`config.mk`:
```
export PLATFORM = ihp-sg13g2
export DESIGN_NAME = m68k_bus_master
export DESIGN_NICKNAME = d
export VERILOG_FILES = /design/src/rtl/m68k_bus_master.sv
export SDC_FILE = /design/constraint.sdc
export NUM_CORES = 1
export LEC_CHECK = 0
export ABC_AREA = 1
export BUFFER_PORTS_ARGS = -buffer_cell sg13g2_buf_2
export CORE_ASPECT_RATIO = 0.8
export CORE_MARGIN = 20
export CORE_UTILIZATION = 55
export CTS_CLUSTER_SIZE = 4
export DETAILED_ROUTE_END_ITERATION = 7
export PLACE_DENSITY = 0.78
export SETUP_SLACK_MARGIN = 0.05
export SKIP_LAST_GASP = 1
export SYNTH_ARGS = -nofsm -noshare
export SYNTH_HDL_FRONTEND = slang
export SYNTH_SLANG_ARGS = --single-unit
```
`constraint.sdc`:
```
create_clock -name CLK -period 3.45 [get_ports CLK]
set_input_delay 0.1725 -clock CLK [delete_from_list [all_inputs] [get_ports CLK]]
set_output_delay 0.1725 -clock CLK [all_outputs]
set_load 0.01 [all_outputs]
```
`src/rtl/m68k_bus_master.sv`:
```
// m68k_bus_master: queued request front end driving a 68000-style asynchronous bus.
// Requests (REQ_*) are held in a small FIFO. The head entry is run through the S0..S7
// bus cycle. Progress is paced by edges of the sampled M68K_CLK.
// Ports:
//   CLK, RESET_n          system clock, async active-low reset
//   M68K_CLK              bus clock, sampled as data
//   REQ_*                 request handshake (valid/ready), rw/size/address/write data
//   RSP_*                 one-CLK completion pulse, read data, error flag
//   M68K_*                bus address/data/strobes, terminations, 6800 VMA/E
module m68k_bus_master #(
   parameter int unsigned ADDR_W      = 24,
   parameter int unsigned DATA_W      = 16,
   parameter int unsigned FIFO_DEPTH  = 4,
   parameter int unsigned TIMEOUT_CYC = 256
) (
   input  logic              CLK,
   input  logic              RESET_n,
   input  logic              M68K_CLK,
   input  logic              REQ_VALID,
   output logic              REQ_READY,
   input  logic              REQ_RW,
   input  logic              REQ_SZ,
   input  logic [ADDR_W-1:0] REQ_A,
   input  logic [DATA_W-1:0] REQ_WD,
   output logic              RSP_VALID,
   output logic [DATA_W-1:0] RSP_RD,
   output logic              RSP_ERR,
   output logic [ADDR_W-2:0] M68K_A,
   input  logic [DATA_W-1:0] M68K_D_IN,
   output logic [DATA_W-1:0] M68K_D_OUT,
   output logic              M68K_D_OE,
   output logic              M68K_AS_n,
   output logic              M68K_UDS_n,
   output logic              M68K_LDS_n,
   output logic              M68K_RW,
   input  logic              M68K_DTACK_n,
   input  logic              M68K_BERR_n,
   input  logic              M68K_VPA_n,
   output logic              M68K_VMA_n,
   output logic              M68K_E
);

   localparam int unsigned PtrW = (FIFO_DEPTH > 1) ? $clog2(FIFO_DEPTH) : 1;
   localparam int unsigned CntW = $clog2(FIFO_DEPTH + 1);
   localparam int unsigned ToW  = $clog2(TIMEOUT_CYC + 1);

   typedef struct packed {
      logic              rw;
      logic              sz;
      logic [ADDR_W-1:0] a;
      logic [DATA_W-1:0] wd;
   } req_t;

   typedef enum logic [2:0] {S0, S1, S2, S3, S4, S5, S6, S7} state_e;

   // Synchronisers; mclk_prev_q holds the previous synchronised bus clock for edge detect.
   logic [1:0] mclk_sync_q, dtack_sync_q, berr_sync_q, vpa_sync_q;
   logic       mclk_prev_q;

   always_ff @(posedge CLK or negedge RESET_n) begin
      if (!RESET_n) begin
         mclk_sync_q  <= 2'b00;
         dtack_sync_q <= 2'b11;
         berr_sync_q  <= 2'b11;
         vpa_sync_q   <= 2'b11;
         mclk_prev_q  <= 1'b0;
      end else begin
         mclk_sync_q  <= {mclk_sync_q[0], M68K_CLK};
         dtack_sync_q <= {dtack_sync_q[0], M68K_DTACK_n};
         berr_sync_q  <= {berr_sync_q[0], M68K_BERR_n};
         vpa_sync_q   <= {vpa_sync_q[0], M68K_VPA_n};
         mclk_prev_q  <= mclk_sync_q[1];
      end
   end

   logic r_ev, f_ev, dtack_n_s, berr_n_s, vpa_n_s;
   assign r_ev      = mclk_sync_q[1] & ~mclk_prev_q;
   assign f_ev      = ~mclk_sync_q[1] & mclk_prev_q;
   assign dtack_n_s = dtack_sync_q[1];
   assign berr_n_s  = berr_sync_q[1];
   assign vpa_n_s   = vpa_sync_q[1];

   // Request FIFO; storage has no reset, only pointers and occupancy do.
   req_t            fifo_q [FIFO_DEPTH];
   logic [PtrW-1:0] wr_ptr_q, wr_ptr_d, rd_ptr_q, rd_ptr_d;
   logic [CntW-1:0] count_q, count_d;
   logic            push, pop;
   req_t            head;

   state_e              state_q, state_d;
   logic [3:0]          e_cnt_q, e_cnt_d;
   logic [ToW-1:0]      to_cnt_q, to_cnt_d;
   logic                vma_n_q, vma_n_d;
   logic                err_q, err_d;
   logic [DATA_W-1:0]   rd_q, rd_d;
   logic                rsp_valid_q, rsp_valid_d;
   logic                rsp_err_q, rsp_err_d;

   assign REQ_READY = (count_q != CntW'(FIFO_DEPTH));
   assign push      = REQ_VALID & REQ_READY;
   assign pop       = (state_q == S7) & r_ev;
   assign head      = fifo_q[rd_ptr_q];

   always_ff @(posedge CLK) begin
      if (push) fifo_q[wr_ptr_q] <= '{rw: REQ_RW, sz: REQ_SZ, a: REQ_A, wd: REQ_WD};
   end

   logic term_ok, term_err, term;
   always_comb begin
      // A VPA-terminated cycle completes when VMA is already low and E is about to fall.
      term_err = ~berr_n_s | (to_cnt_q == ToW'(TIMEOUT_CYC));
      term_ok  = ~dtack_n_s | (~vma_n_q & (e_cnt_q == 4'd8));
      term     = ~berr_n_s | term_ok | term_err;

      wr_ptr_d = push ? wr_ptr_q + PtrW'(1) : wr_ptr_q;
      rd_ptr_d = pop ? rd_ptr_q + PtrW'(1) : rd_ptr_q;
      count_d  = count_q + CntW'(push) - CntW'(pop);

      e_cnt_d = e_cnt_q;
      if (f_ev) e_cnt_d = (e_cnt_q == 4'd9) ? 4'd0 : e_cnt_q + 4'd1;

      state_d     = state_q;
      to_cnt_d    = to_cnt_q;
      vma_n_d     = vma_n_q;
      err_d       = err_q;
      rd_d        = rd_q;
      rsp_valid_d = 1'b0;
      rsp_err_d   = rsp_err_q;

      unique case (state_q)
         S0: if (f_ev && count_q != '0) begin
            state_d  = S1;
            to_cnt_d = '0;
         end
         S1: if (r_ev) state_d = S2;
         S2: if (f_ev) state_d = S3;
         S3: if (r_ev) begin
            if (term) begin
               state_d = S4;
               // DTACK or a VPA handshake wins over a timeout reached on the same edge.
               err_d   = ~berr_n_s | (~term_ok & term_err);
            end else begin
               if (to_cnt_q != ToW'(TIMEOUT_CYC)) to_cnt_d = to_cnt_q + ToW'(1);
               if (!vpa_n_s && e_cnt_q == 4'd2) vma_n_d = 1'b0;
            end
         end
         S4: if (r_ev) state_d = S4; else if (f_ev) state_d = S5;
         S5: if (r_ev) state_d = S6;
         S6: if (f_ev) begin
            state_d = S7;
            if (head.rw) rd_d = M68K_D_IN;
         end
         S7: if (r_ev) begin
            state_d     = S0;
            vma_n_d     = 1'b1;
            rsp_valid_d = 1'b1;
            rsp_err_d   = err_q;
         end
         default: state_d = S0;
      endcase
   end

   always_ff @(posedge CLK or negedge RESET_n) begin
      if (!RESET_n) begin
         wr_ptr_q    <= '0;
         rd_ptr_q    <= '0;
         count_q     <= '0;
         state_q     <= S0;
         e_cnt_q     <= 4'd0;
         to_cnt_q    <= '0;
         vma_n_q     <= 1'b1;
         err_q       <= 1'b0;
         rd_q        <= '0;
         rsp_valid_q <= 1'b0;
         rsp_err_q   <= 1'b0;
      end else begin
         wr_ptr_q    <= wr_ptr_d;
         rd_ptr_q    <= rd_ptr_d;
         count_q     <= count_d;
         state_q     <= state_d;
         e_cnt_q     <= e_cnt_d;
         to_cnt_q    <= to_cnt_d;
         vma_n_q     <= vma_n_d;
         err_q       <= err_d;
         rd_q        <= rd_d;
         rsp_valid_q <= rsp_valid_d;
         rsp_err_q   <= rsp_err_d;
      end
   end

   // Bus outputs decode straight from the state register so reset releases them at once.
   logic as_win, ds_win, wr_win, a_win;
   always_comb begin
      as_win = (state_q >= S2) && (state_q <= S6);
      ds_win = head.rw ? as_win : ((state_q >= S3) && (state_q <= S6));
      wr_win = ~head.rw && (state_q >= S2);
      a_win  = (state_q != S0);

      M68K_AS_n  = ~as_win;
      M68K_UDS_n = ~(ds_win & (~head.sz | ~head.a[0]));
      M68K_LDS_n = ~(ds_win & (~head.sz | head.a[0]));
      M68K_RW    = ~wr_win;
      M68K_D_OE  = wr_win;
      M68K_D_OUT = head.wd;
      M68K_A     = a_win ? head.a[ADDR_W-1:1] : '0;
   end

   assign M68K_VMA_n = vma_n_q;
   assign M68K_E     = (e_cnt_q > 4'd5);
   assign RSP_VALID  = rsp_valid_q;
   assign RSP_RD     = rd_q;
   assign RSP_ERR    = rsp_err_q;

endmodule
```
==> results of run 1 <==
==> cell families after synthesis <==
family | after synthesis | share of synthesized area, %
AO/OA/AOI/OAI | 335 | 16.4
buffers and inverters | 194 | 8.59
XOR/XNOR | 13 | 1.00
AND/OR/NAND/NOR | 396 | 16.9
other | 1 | 0.0385
flip-flops | 220 | 57.1
==> registers in the layout, indices dropped and copies added, names as in the netlist <==
register	count
mclk_sync_q	2
RSP_RD	16
mclk_prev_q	1
state_q	3
vpa_sync_q	2
count_q	3
wr_ptr_q	2
rd_ptr_q	2
M68K_VMA_n	1
dtack_sync_q	2
RSP_VALID	1
to_cnt_q	9
err_q	1
berr_sync_q	2
fifo_q	168
e_cnt_q	4
RSP_ERR	1
==> area by class of cell <==
type | instances | share of cell area [%]
multi-input cells | 744 | 26.8
tie cells | 168 | 5.06
inverters | 117 | 2.78
clock buffers | 65 | 11.4
repair buffers | 251 | 9.14
flip-flops and latches | 220 | 44.8
==> metal layers <==
metal | track usage [%] | part of all wire (%) | vias to the layer above | wire length [um]
Metal1 | - | - | 4601 | -
Metal3 | 14.4 | 42 | 139 | 14800
Metal5 | 0 | 0 | - | 0
Metal2 | 23.4 | 56 | 3823 | 19600
Metal4 | 0.148 | 2.1 | 0 | 747
==> metrics by stage <==
step	area (um2)	hold WS, ns	setup WS (ns)	total power, W
2_1_floorplan	20100	0.184	2.33	0.00712
3_3_place_gp	21100	0.185	1.61	0.00798
3_5_place_dp	21100	0.184	1.54	0.00809
4_1_cts	24000	0.00227	1.21	0.0116
5_1_grt	24100	0.0112	1.01	0.0122
6_report	24100	0.0291	1.21	0.0116
==> synthesized netlist by cell type <==
cell and n:
nand2_1 240, dfrbpq_1 220, o21ai_1 219, inv_1 114, a21oi_1 94, nand2b_1 52
nand3_1 44, buf_1 27, buf_4 22, nand2_2 21, nor2_1 20, a22oi_1 18
buf_2 17, xnor2_1 11, buf_8 10, nor2b_1 6, nor3_1 5, a21o_1 4
inv_2 2, nand3b_1 2, nor3_2 2, xor2_1 2, buf_16 1, inv_16 1
nand4_1 1, nor2_2 1, nor4_1 1, or2_1 1, tiehi 1
==> critical path: cells and delay by family (launching register included) <==
family | cells | cell delay (ns)
buf+inv | 7 | 1.23
flops | 1 | 0.29
compound gates | 2 | 0.22
==> power by group through the flow <==
stage | Sequential, W | Clock, W | Combinational [W]
floorplan | 0.00523 | 0 | 0.00189
global placement | 0.00532 | 0 | 0.00266
detailed placement | 0.00534 | 0 | 0.00275
CTS | 0.00533 | 0.00349 | 0.00280
global route | 0.00541 | 0.00360 | 0.00314
finish | 0.00534 | 0.00348 | 0.00279
==> worst paths after layout <==
path,end,from,cells after the start
worst max register to register,fifo_q[0][8],count_q[0],10
worst max-delay path,M68K_D_OUT[2],rd_ptr_q[0],9
worst min-delay path,RSP_RD[13],M68K_D_IN[13],3
max in group asynchronous,RSP_RD[9],RESET_n,5
min in group asynchronous,berr_sync_q[1],RESET_n,1
worst min register to register,vpa_sync_q[1],vpa_sync_q[0],0
==> repair_timing <==
action | in CTS | in global routing
hold buffers | 13 | 3
hold endpoints to repair | 13 | 3
gates resized for setup | 0 | 0
==> summary.txt, run 1 <==
Status
  – Status: complete, no violations

Cells and area
  – Multi-input logic area: 6460 um2
  – Diode count: 0
  – Most frequent cells in the layout: nand2_1, dfrbpq_1, o21ai_1, tiehi, buf_2
  – Final core occ: 71.6%
  – Fillcell total: 1498
  – Share of cells above drive strength 1: between 10% and 20%
  – Nets: 1631
  – Area Growth Syn to Fin: 27.6%
  – Post-Layout Cell Count: between 1500 and 2000
  – Register area: 10800 um2
  – Commonest non-fill, non-tap cell in the layout: nand2_1

Detailed routing
  – # DRC: 0
  – Vias per std cell: 5.47
  – First-pass detailed-route iteration total: 4
  – WL per Instance: around 23 um
  – Vias: 8563
  – Routed Antenna Nets: 0
  – Total wire length: 35200 um
  – 1st-iter DRT viols: 397

Place
  – GPL Wtd Cong: 0.511
  – Placed Instances: 1484
  – Port Buffers: ~130
  – DP HPWL: roughly 26000 um

Synth
  – Yosys top cell area share: 57.1%
  – Ys Warns: 1
  – Register area share after synthesis: 57.1%
  – Area leader, netlist: dfrbpq_1
  – Synthesized area: 18900 um2
  – Synth area leaders: dfrbpq_1, o21ai_1, nand2_1
  – Gate Count Post-Synth: 1159
  – Synth cell types: 29
  – Syn Area/Cell: between 15 and 20 um2
  – Yosys reg bits: between 200 and 250

STA
  – Hold Vio Cnt, Final: 0
  – Maximum clock rate: approximately 450 MHz
  – RSZ-0062 raised after global routing: false
  – Crit path time final: about 2.2 ns
  – Final Cycle Share: between 60% and 70%
  – Max-fanout violation count: 0
  – # setup viols final: 0
  – Worst-Margin Slew: 0.403 ns
  – Final Max Slew Viols: 0
  – Slew HR: 83.9%
  – Fin Clk Skew: 0.00594 ns
  – Setup Total Neg Slack: 0 ns

Clock tree
  – Clk sinks: 220
  – CTS Buffer Depth: 3
  – CTS root buf: buf_8
  – H-tree depth: 3
  – Skew-Pair Late Insertion Delay: approximately 0.32 ns
  – CTS Buf Count: 64
  – CTS tree: built
  – Setup repair bufs after CTS: 0
  – Clock-pin slew on the worst setup and hold paths: 0.02 ns

Worst setup path
  – Worst-path cell chain: buf_1 > buf_1 > buf_1 > buf_1 > buf_1 > buf_1 > a21oi_1 > a22oi_1 > buf_2
  – CP Data Arrival Time: 2.07 ns
  – Nature of the critical path endpoint: output pin
  – CP most frequent cell: buf_1
  – Critical Path Max Stage Delay: about 0.29 ns
  – Critical-path top delay cell: dfrbpq_1
  – Critical Path Source Type: register
  – Reg-to-reg slack, setup: 1.54 ns
  – Worst Path Required: 3.28 ns
  – WS Path Type: reg -> out
  – Crit Path Max Fanout: 8

Hold path
  – Hold Crit Class: in -> reg

Global routing
  – Initial antenna violation count: 0
  – First-pass GRT wire length: 56600 um
  – Vias in the first global route: a little under 9000
  – Grt ovf: 0
  – Largest net degree at the start of global routing: 9
  – All-Layer GR Usage: under 10%

Pwr
  – P_int: approximately 0.0086 W
  – Psw: 0.00301 W
  – Seq pwr share: 46.0%
  – Switching Fraction: 25.9%
  – Worst IR Drop VDD: 6.93 mV
  – Leakage Power: 784 nW
  – Pwr dens: 482 nW/um2
  – Clk network pwr share: a little under a third
  – Combinational power share: between 20% and 30%

Floorplan
  – Die area: 50800 um2
  – Die X: ~250 um
  – Io pins: 130
  – Row count: 43
  – Die Ht: a little over 200 um
  – Initial core utilization: 56.1%
  – TAP cells: 0
  – Core area: 33600 um2

Job
  – Max Cap Violations: 0
Power figures use the tool's default switching activity.
==> run 2: changes to the inputs <==
--- a/config.mk
+++ b/config.mk
@@ -5,11 +5,11 @@
 export SDC_FILE = /design/constraint.sdc
 export NUM_CORES = 1
 export LEC_CHECK = 0
-export ABC_AREA = 1
+export ABC_AREA = 0
 export BUFFER_PORTS_ARGS = -buffer_cell sg13g2_buf_2
 export CORE_ASPECT_RATIO = 0.8
 export CORE_MARGIN = 20
-export CORE_UTILIZATION = 55
+export CORE_UTILIZATION = 52
 export CTS_CLUSTER_SIZE = 4
 export DETAILED_ROUTE_END_ITERATION = 7
 export PLACE_DENSITY = 0.78
==> constraint.sdc (replaced) <==
create_clock -name CLK -period 1.92 [get_ports CLK]
set_input_delay 0.096 -clock CLK [delete_from_list [all_inputs] [get_ports CLK]]
set_output_delay 0.096 -clock CLK [all_outputs]
set_load 0.01 [all_outputs]
==> summary.txt, run 2 <==
Status
  – Status: complete, no violations

Floorplan
  – Die X: 248 um (+0.49%)
  – Row count: 43 (unchanged)
  – Io pins: 130 (unchanged)
  – TAP cells: 0 (unchanged)
  – Initial core utilization: 53.4% (-2.7 points)
  – Die area: 51300 um2 (+0.97%)
  – Core area: 33800 um2 (+0.46%)
  – Die Ht: 207 um (+0.47%)

Detailed routing
  – Metal3 wire length: 15100 um (+2.1%)
  – First-pass detailed-route iteration total: 4 (unchanged)
  – Vias: 6197 (-28%)
  – Vias per std cell: 5.61 (+2.6%)
  – WL per Instance: 28.7 um (+28%)
  – Routed Antenna Nets: 0 (unchanged)
  – 1st-iter DRT viols: 203 (-49%)
  – Metal2 WL: 16300 um (-17%)
  – Max layer used: Metal4
  – Routed wl Metal4: 219 um (-71%)
  – # DRC: 0 (unchanged)
  – Total wire length: 31700 um (-10%)

STA
  – Slew HR: 83.8% (-0.15 points)
  – Hold Vio Cnt, Final: 0 (unchanged)
  – Fin Clk Skew: 0.00628 ns (+0.000337 ns)
  – Setup Total Neg Slack: 0 ns (unchanged)
  – Max-fanout violation count: 0 (unchanged)
  – Final Max Slew Viols: 0 (unchanged)
  – Final Cycle Share: 91.0%
  – Maximum clock rate: 572 MHz
  – Hold slack final: 0.0467 ns (+0.0176 ns)
  – Worst-Margin Slew: 0.407 ns (+0.00374 ns)
  – # setup viols final: 0 (unchanged)
  – Crit path time final: 1.75 ns
  – RSZ-0062 raised after global routing: false

Pwr
  – Pwr dens: 902 nW/um2 (+87%)
  – Leakage Power: 844 nW (+7.7%)
  – Worst IR Drop VDD: 9.34 mV (+35%)

Worst setup path
  – RR Endpoint: fifo_q[3][15]
  – Crit Path Max Fanout: 6 (-2)
  – Reg-to-reg slack, setup: 0.40 ns (-1.14 ns)
  – Launching point of the worst reg2reg path: count_q[0]
  – Worst Path Required: 1.82 ns (-1.46 ns)
  – R2R depth: 6 (-4)
  – Nature of the critical path endpoint: output pin
  – Critical Path Source Type: register
  – CP Data Arrival Time: 1.65 ns (-0.42 ns)
  – WS Path Type: reg -> out

Place
  – DP HPWL: 22300 um (-14%)
  – Port Buffers: 129 (unchanged)
  – GPL Wtd Cong: 0.557 (+9.0%)
  – Placed Instances: 976 (-34%)

Synth
  – Compound-gate portion of the synthesized area: 2.39% (-14 points)
  – Ys Warns: 1 (unchanged)
  – Register area share after synthesis: 59.7% (+2.6 points)
  – Yosys top cell area share: 59.7% (+2.6 points)
  – Most common cell in the synthesized netlist: dfrbpq_1
  – Xor-xnor portion of the synthesized cell area: 0.724% (-0.28 points)
  – Synth cell types: 40 (+38%)
  – Mux cell area share after synthesis: 27.4% (+27 points)
  – Gate Count Post-Synth: 668 (-42%)
  – Main synth FF type: dfrbpq_1
  – Simple-gate portion of the synthesized area: 5.43% (-11 points)
  – Synthesized area: 18000 um2 (-4.3%)
  – Yosys reg bits: 220 (unchanged)
  – Top cells by count, synth: dfrbpq_1, mux2_1, mux4_1
  – Synth area leaders: dfrbpq_1, mux2_1, mux4_1
  – Combinational family with the most area after synthesis: multiplexers
  – Area leader, netlist: dfrbpq_1
  – Syn Area/Cell: 27.0 um2 (+66%)

Job
  – Max Cap Violations: 0 (unchanged)

Cells and area
  – Largest Register: fifo_q
  – Nets: 1170 (-28%)
  – Post-Layout Cell Count: 1104 (-29%)
  – Fillcell total: 1328 (-11%)
  – Diode count: 0 (unchanged)
  – Area Growth Syn to Fin: 33.1%
  – Most frequent cells in the layout: dfrbpq_1, mux2_1, tiehi, buf_2, dlygate4sd3_1
  – Number of flip-flops in the largest register: 168 (unchanged)
  – Share of cells above drive strength 1: 19.5% (+5.4 points)
  – Commonest non-fill, non-tap cell in the layout: dfrbpq_1

Global routing
  – Grt ovf: 0 (unchanged)
  – All-Layer GR Usage: 8.26% (-0.95 points)
  – Vias in the first global route: 7057 (-20%)
  – Initial antenna violation count: 0 (unchanged)
  – Largest net degree at the start of global routing: 9 (unchanged)
  – First-pass GRT wire length: 49300 um (-13%)

Clock tree
  – Setup repair bufs after CTS: 0 (unchanged)
  – Clock-pin slew on the worst setup and hold paths: 0.02 ns (about the same)
  – CTS tree: built
  – H-tree depth: 3 (unchanged)
  – Skew-Pair Late Insertion Delay: 0.32 ns (about the same)
  – Clk sinks: 220 (unchanged)
  – CTS Buffer Depth: 3 (unchanged)
  – Hold_buf cts: 63 (+50)
  – CTS Buf Count: 64 (unchanged)
  – Cts repair resizes: 0 (unchanged)
  – CTS root buf: buf_8

Hold path
  – Hold_sp: REQ_VALID
  – Hold Path Sink: count_q[2]
  – Hold Crit Class: in -> reg
  – Worst hold stages: 4 (+1)
run 2: cell types whose count changed after synthesis, moves of 7 or more:
cell	previous run	this run
inv_1	114	20
mux4_1	0	42
nand2_2	21	2
o21ai_1	219	16
a22oi_1	18	6
nor2b_1	6	30
mux2_1	0	184
nand2_1	240	12
buf_1	27	10
nand2b_1	52	2
nand3_1	44	3
a21oi_1	94	14
buf_2	17	10
run 2: how the worst max path moves through the flow:
stage                      startpoint             to  slack [ns]  cells after the start
after detailed placement   count_q[0]  fifo_q[3][15]        0.37                      6
final                     rd_ptr_q[0]     M68K_A[20]        0.17                      5
after global routing      rd_ptr_q[0]     M68K_A[20]        0.07                      5
after global placement     count_q[0]  fifo_q[3][21]        0.42                      6
after CTS                 rd_ptr_q[0]     M68K_A[20]        0.14                      5
after floorplan            state_q[1]    to_cnt_q[8]        0.79                      7
run 2: layer usage:
| layer | track usage [%] | vias up |
|---|---|---|
| Metal4 | 0 | 0 |
| Metal1 | - | 3356 |
| Metal5 | 0 | - |
| Metal2 | 19.3 | 2783 |
| Metal3 | 14.2 | 58 |
run 2: final cells by class:
class,count,area (um2),share of cell area [%]
tie,168,1220,5.08
sequential,220,10800,44.9
timing repair buffer,251,2670,11.1
inverter,21,120,0.499
clock buffer,65,2750,11.5
multi-input combinational,379,6480,27.0
run 2: power breakdown:
part           total, W  switching, W  internal, W
clock           0.00622       0.00169      0.00453
combinational   0.00548       0.00214      0.00334
sequential      0.00996      0.000822      0.00914
total            0.0217       0.00465       0.0170
run 2: stage by stage:
stage | cell area, um2 | total power, W | util [%] | worst slack, ns
after floorplan | 19300 | 0.0138 | - | 0.786
after global placement | 20200 | 0.0153 | 59.9 | 0.423
after detailed placement | 20200 | 0.0154 | 59.9 | 0.366
after CTS | 24000 | 0.0218 | 71.1 | 0.141
after global routing | 24000 | 0.0226 | 71.1 | 0.0716
final | 24000 | 0.0217 | 71.1 | 0.172
run 2: kinds of logic (layout without fill, tap and decap cells):
logic type | count (synthesis) | after routing
flops | 220 | 220
simple gates | 101 | 101
xor+xnor | 9 | 9
other cells | 1 | 168
buf+inv | 68 | 337
compound gates | 43 | 43
mux | 226 | 226
run 2: critical path, stage by stage (launching register included):
cell and delay [ns]:
dfrbpq_1 0.23, buf_1 0.26, buf_1 0.34, mux4_1 0.31, nor2b_1 0.08, buf_2 0.10
==> run 3: changes to the inputs <==
--- a/config.mk
+++ b/config.mk
@@ -7,9 +7,11 @@
 export LEC_CHECK = 0
 export ABC_AREA = 0
 export BUFFER_PORTS_ARGS = -buffer_cell sg13g2_buf_2
+export CELL_PAD_IN_SITES_DETAIL_PLACEMENT = 1
+export CELL_PAD_IN_SITES_GLOBAL_PLACEMENT = 1
 export CORE_ASPECT_RATIO = 0.8
 export CORE_MARGIN = 20
-export CORE_UTILIZATION = 52
+export CORE_UTILIZATION = 45
 export CTS_CLUSTER_SIZE = 4
 export DETAILED_ROUTE_END_ITERATION = 7
 export PLACE_DENSITY = 0.78
==> constraint.sdc (replaced) <==
create_clock -name CLK -period 1.4 [get_ports CLK]
set_input_delay 0.07 -clock CLK [delete_from_list [all_inputs] [get_ports CLK]]
set_output_delay 0.07 -clock CLK [all_outputs]
set_load 0.01 [all_outputs]
==> summary.txt, run 3 (synthesis results as in run 2) <==
STA
  – Worst-Margin Slew: 0.284 ns (-0.123 ns)
  – Final Cycle Share: around nine tenths
  – Slew HR: 88.7% (+4.9 points)
  – Setup Total Neg Slack: 0 ns (unchanged)
  – RSZ-0062 raised after global routing: true
  – Fin Clk Skew: 0.00593 ns (-0.000348 ns)
  – Hold Vio Cnt, Final: 0 (unchanged)
  – Crit path time final: 1.28 ns
  – # setup viols final: 0 (unchanged)
  – Max-fanout violation count: 0 (unchanged)
  – Final Max Slew Viols: 0 (unchanged)
  – Maximum clock rate: 783 MHz

Floorplan
  – Io pins: 130 (unchanged)
  – Die area: 57800 um2 (+13%)
  – Die Ht: 219 um (+6.0%)
  – Initial core utilization: 46.4% (-7.0 points)
  – Core area: 38900 um2 (+15%)
  – TAP cells: 0 (unchanged)
  – Die X: 264 um (+6.3%)
  – Row count: 46 (+7.0%)

Clock tree
  – CTS root buf: buf_8
  – CTS Buf Count: 64 (unchanged)
  – Clk sinks: 220 (unchanged)
  – Clock-pin slew on the worst setup and hold paths: 0.02 ns (about the same)
  – CTS tree: built
  – Skew-Pair Late Insertion Delay: 0.32 ns (about the same)
  – CTS Buffer Depth: 3 (unchanged)
  – H-tree depth: 3 (unchanged)

Hold path
  – Hold Crit Class: in -> reg
  – Worst hold stages: 4 (unchanged)
  – Hold Path Sink: count_q[2]
  – Hold_sp: REQ_VALID

Job
  – Max Cap Violations: 0 (unchanged)

Cells and area
  – Number of flip-flops in the largest register: 168 (unchanged)
  – Diode count: 0 (unchanged)
  – Fillcell total: 2100 (+58%)
  – Largest Register: fifo_q
  – Most frequent cells in the layout: dfrbpq_1, mux2_1, tiehi, buf_2, dlygate4sd3_1
  – Area Growth Syn to Fin: 35.3%
  – Share of cells above drive strength 1: 21.6% (+2.1 points)
  – Final core occ: 62.8% (-8.3 points)
  – Nets: 1195 (+2.1%)
  – Commonest non-fill, non-tap cell in the layout: dfrbpq_1
  – Post-Layout Cell Count: 1129 (+2.3%)

Detailed routing
  – Routed Antenna Nets: 0 (unchanged)
  – Total wire length: 35300 um (+11%)
  – Vias per std cell: 5.61 (-0.12%)
  – Vias: 6330 (+2.1%)
  – WL per Instance: 31.3 um (+8.9%)
  – First-pass detailed-route iteration total: 4 (unchanged)
  – 1st-iter DRT viols: 221 (+8.9%)
  – # DRC: 0 (unchanged)

Worst setup path
  – Worst Path Required: 1.33 ns (-0.49 ns)
  – Reg-to-reg slack, setup: 0.13 ns (-0.27 ns)
  – RR Endpoint: fifo_q[1][8]
  – Critical Path Source Type: register
  – Crit Path Max Fanout: 8 (+2)
  – CP Data Arrival Time: 1.21 ns (-0.44 ns)
  – Critical Path Max Stage Delay: 0.29 ns (-0.05 ns)
  – Critical-path top delay cell: mux4_1
  – CP most frequent cell: buf_2
  – Worst-path cell chain: buf_8 > buf_2 > mux4_1 > buf_2
  – WS Path Type: reg -> out
  – R2R depth: 7 (+1)
  – Nature of the critical path endpoint: output pin
  – Launching point of the worst reg2reg path: count_q[0]

Pwr
  – Leakage Power: 1040 nW (+23%)
  – Worst IR Drop VDD: 11.5 mV (+23%)
  – Pwr dens: 1240 nW/um2 (+38%)

Global routing
  – Grt ovf: 0 (unchanged)
  – All-Layer GR Usage: 8.01% (-0.24 points)
  – Initial antenna violation count: 0 (unchanged)
  – First-pass GRT wire length: 53700 um (+8.9%)
  – Largest net degree at the start of global routing: 9 (unchanged)
  – Vias in the first global route: 7297 (+3.4%)

Status
  – Status: complete, no violations

Place
  – Port Buffers: 129 (unchanged)
  – Placed Instances: 991 (+1.5%)
  – DP HPWL: 24400 um (+9.2%)
  – GPL Wtd Cong: 0.526 (-5.6%)
[run 3: per-stage QoR]
step	area, um2	total power [W]	setup slack [ns]	hold WS (ns)
floorplan	19300	0.0189	0.266	0.102
global placement	20400	0.0212	0.0534	0.163
detailed placement	20400	0.0214	0.0653	0.166
CTS	24200	0.0303	0.0310	0.0117
global route	24400	0.0316	0.0267	0.0455
finish	24400	0.0303	0.124	0.0237
[run 3: final cells by class]
type | count | area [um2] | share of cell area (%)
Clock buffer | 65 | 2750 | 11.3
Inverter | 21 | 120 | 0.491
Tie cell | 168 | 1220 | 4.99
Timing Repair Buffer | 276 | 3060 | 12.5
Multi-Input combinational cell | 379 | 6480 | 26.6
Sequential cell | 220 | 10800 | 44.2
[run 3: layer usage]
layer,routed length (um),up-vias,GRT usage [%]
Metal1,-,3403,-
Metal2,19400,2901,19.5
Metal3,15800,26,13.2
Metal4,110,0,0
Metal5,0,-,0
[run 3: timing repair]
action                                 in CTS  in global routing
pin swaps                                   0                  2
endpoints found under the hold margin     189                  0
setup endpoints to repair                  49                 87
setup buffers                               0                 10
cloned                                      0                  0
hold buffers                               63                  0
resized for setup                          17                 14
[run 3: worst max-delay path, delay by kind of cell (launching register included)]
kind / cells / cell delay (ns)
buf+inv: 3 / 0.39
flops: 1 / 0.20
mux: 1 / 0.29
[run 3: worst max-delay path by stage]
| stage | start | end | slack (ns) |
|---|---|---|---|
| 6_report | rd_ptr_q[0] | M68K_D_OUT[4] | 0.12 |
| 5_1_grt | count_q[0] | fifo_q[1][3] | 0.03 |
| 4_1_cts | rd_ptr_q[1] | M68K_UDS_n | 0.03 |
| 3_5_place_dp | count_q[1] | fifo_q[0][32] | 0.07 |
| 3_3_place_gp | count_q[0] | fifo_q[2][21] | 0.05 |
| 2_1_floorplan | state_q[1] | to_cnt_q[8] | 0.27 |
[run 3: power by group]
group | switching [W] | internal (W) | total [W]
clock | 0.00239 | 0.00622 | 0.00861
sequential | 0.00115 | 0.0125 | 0.0137
combinational | 0.00314 | 0.00486 | 0.00800
total | 0.00667 | 0.0236 | 0.0303
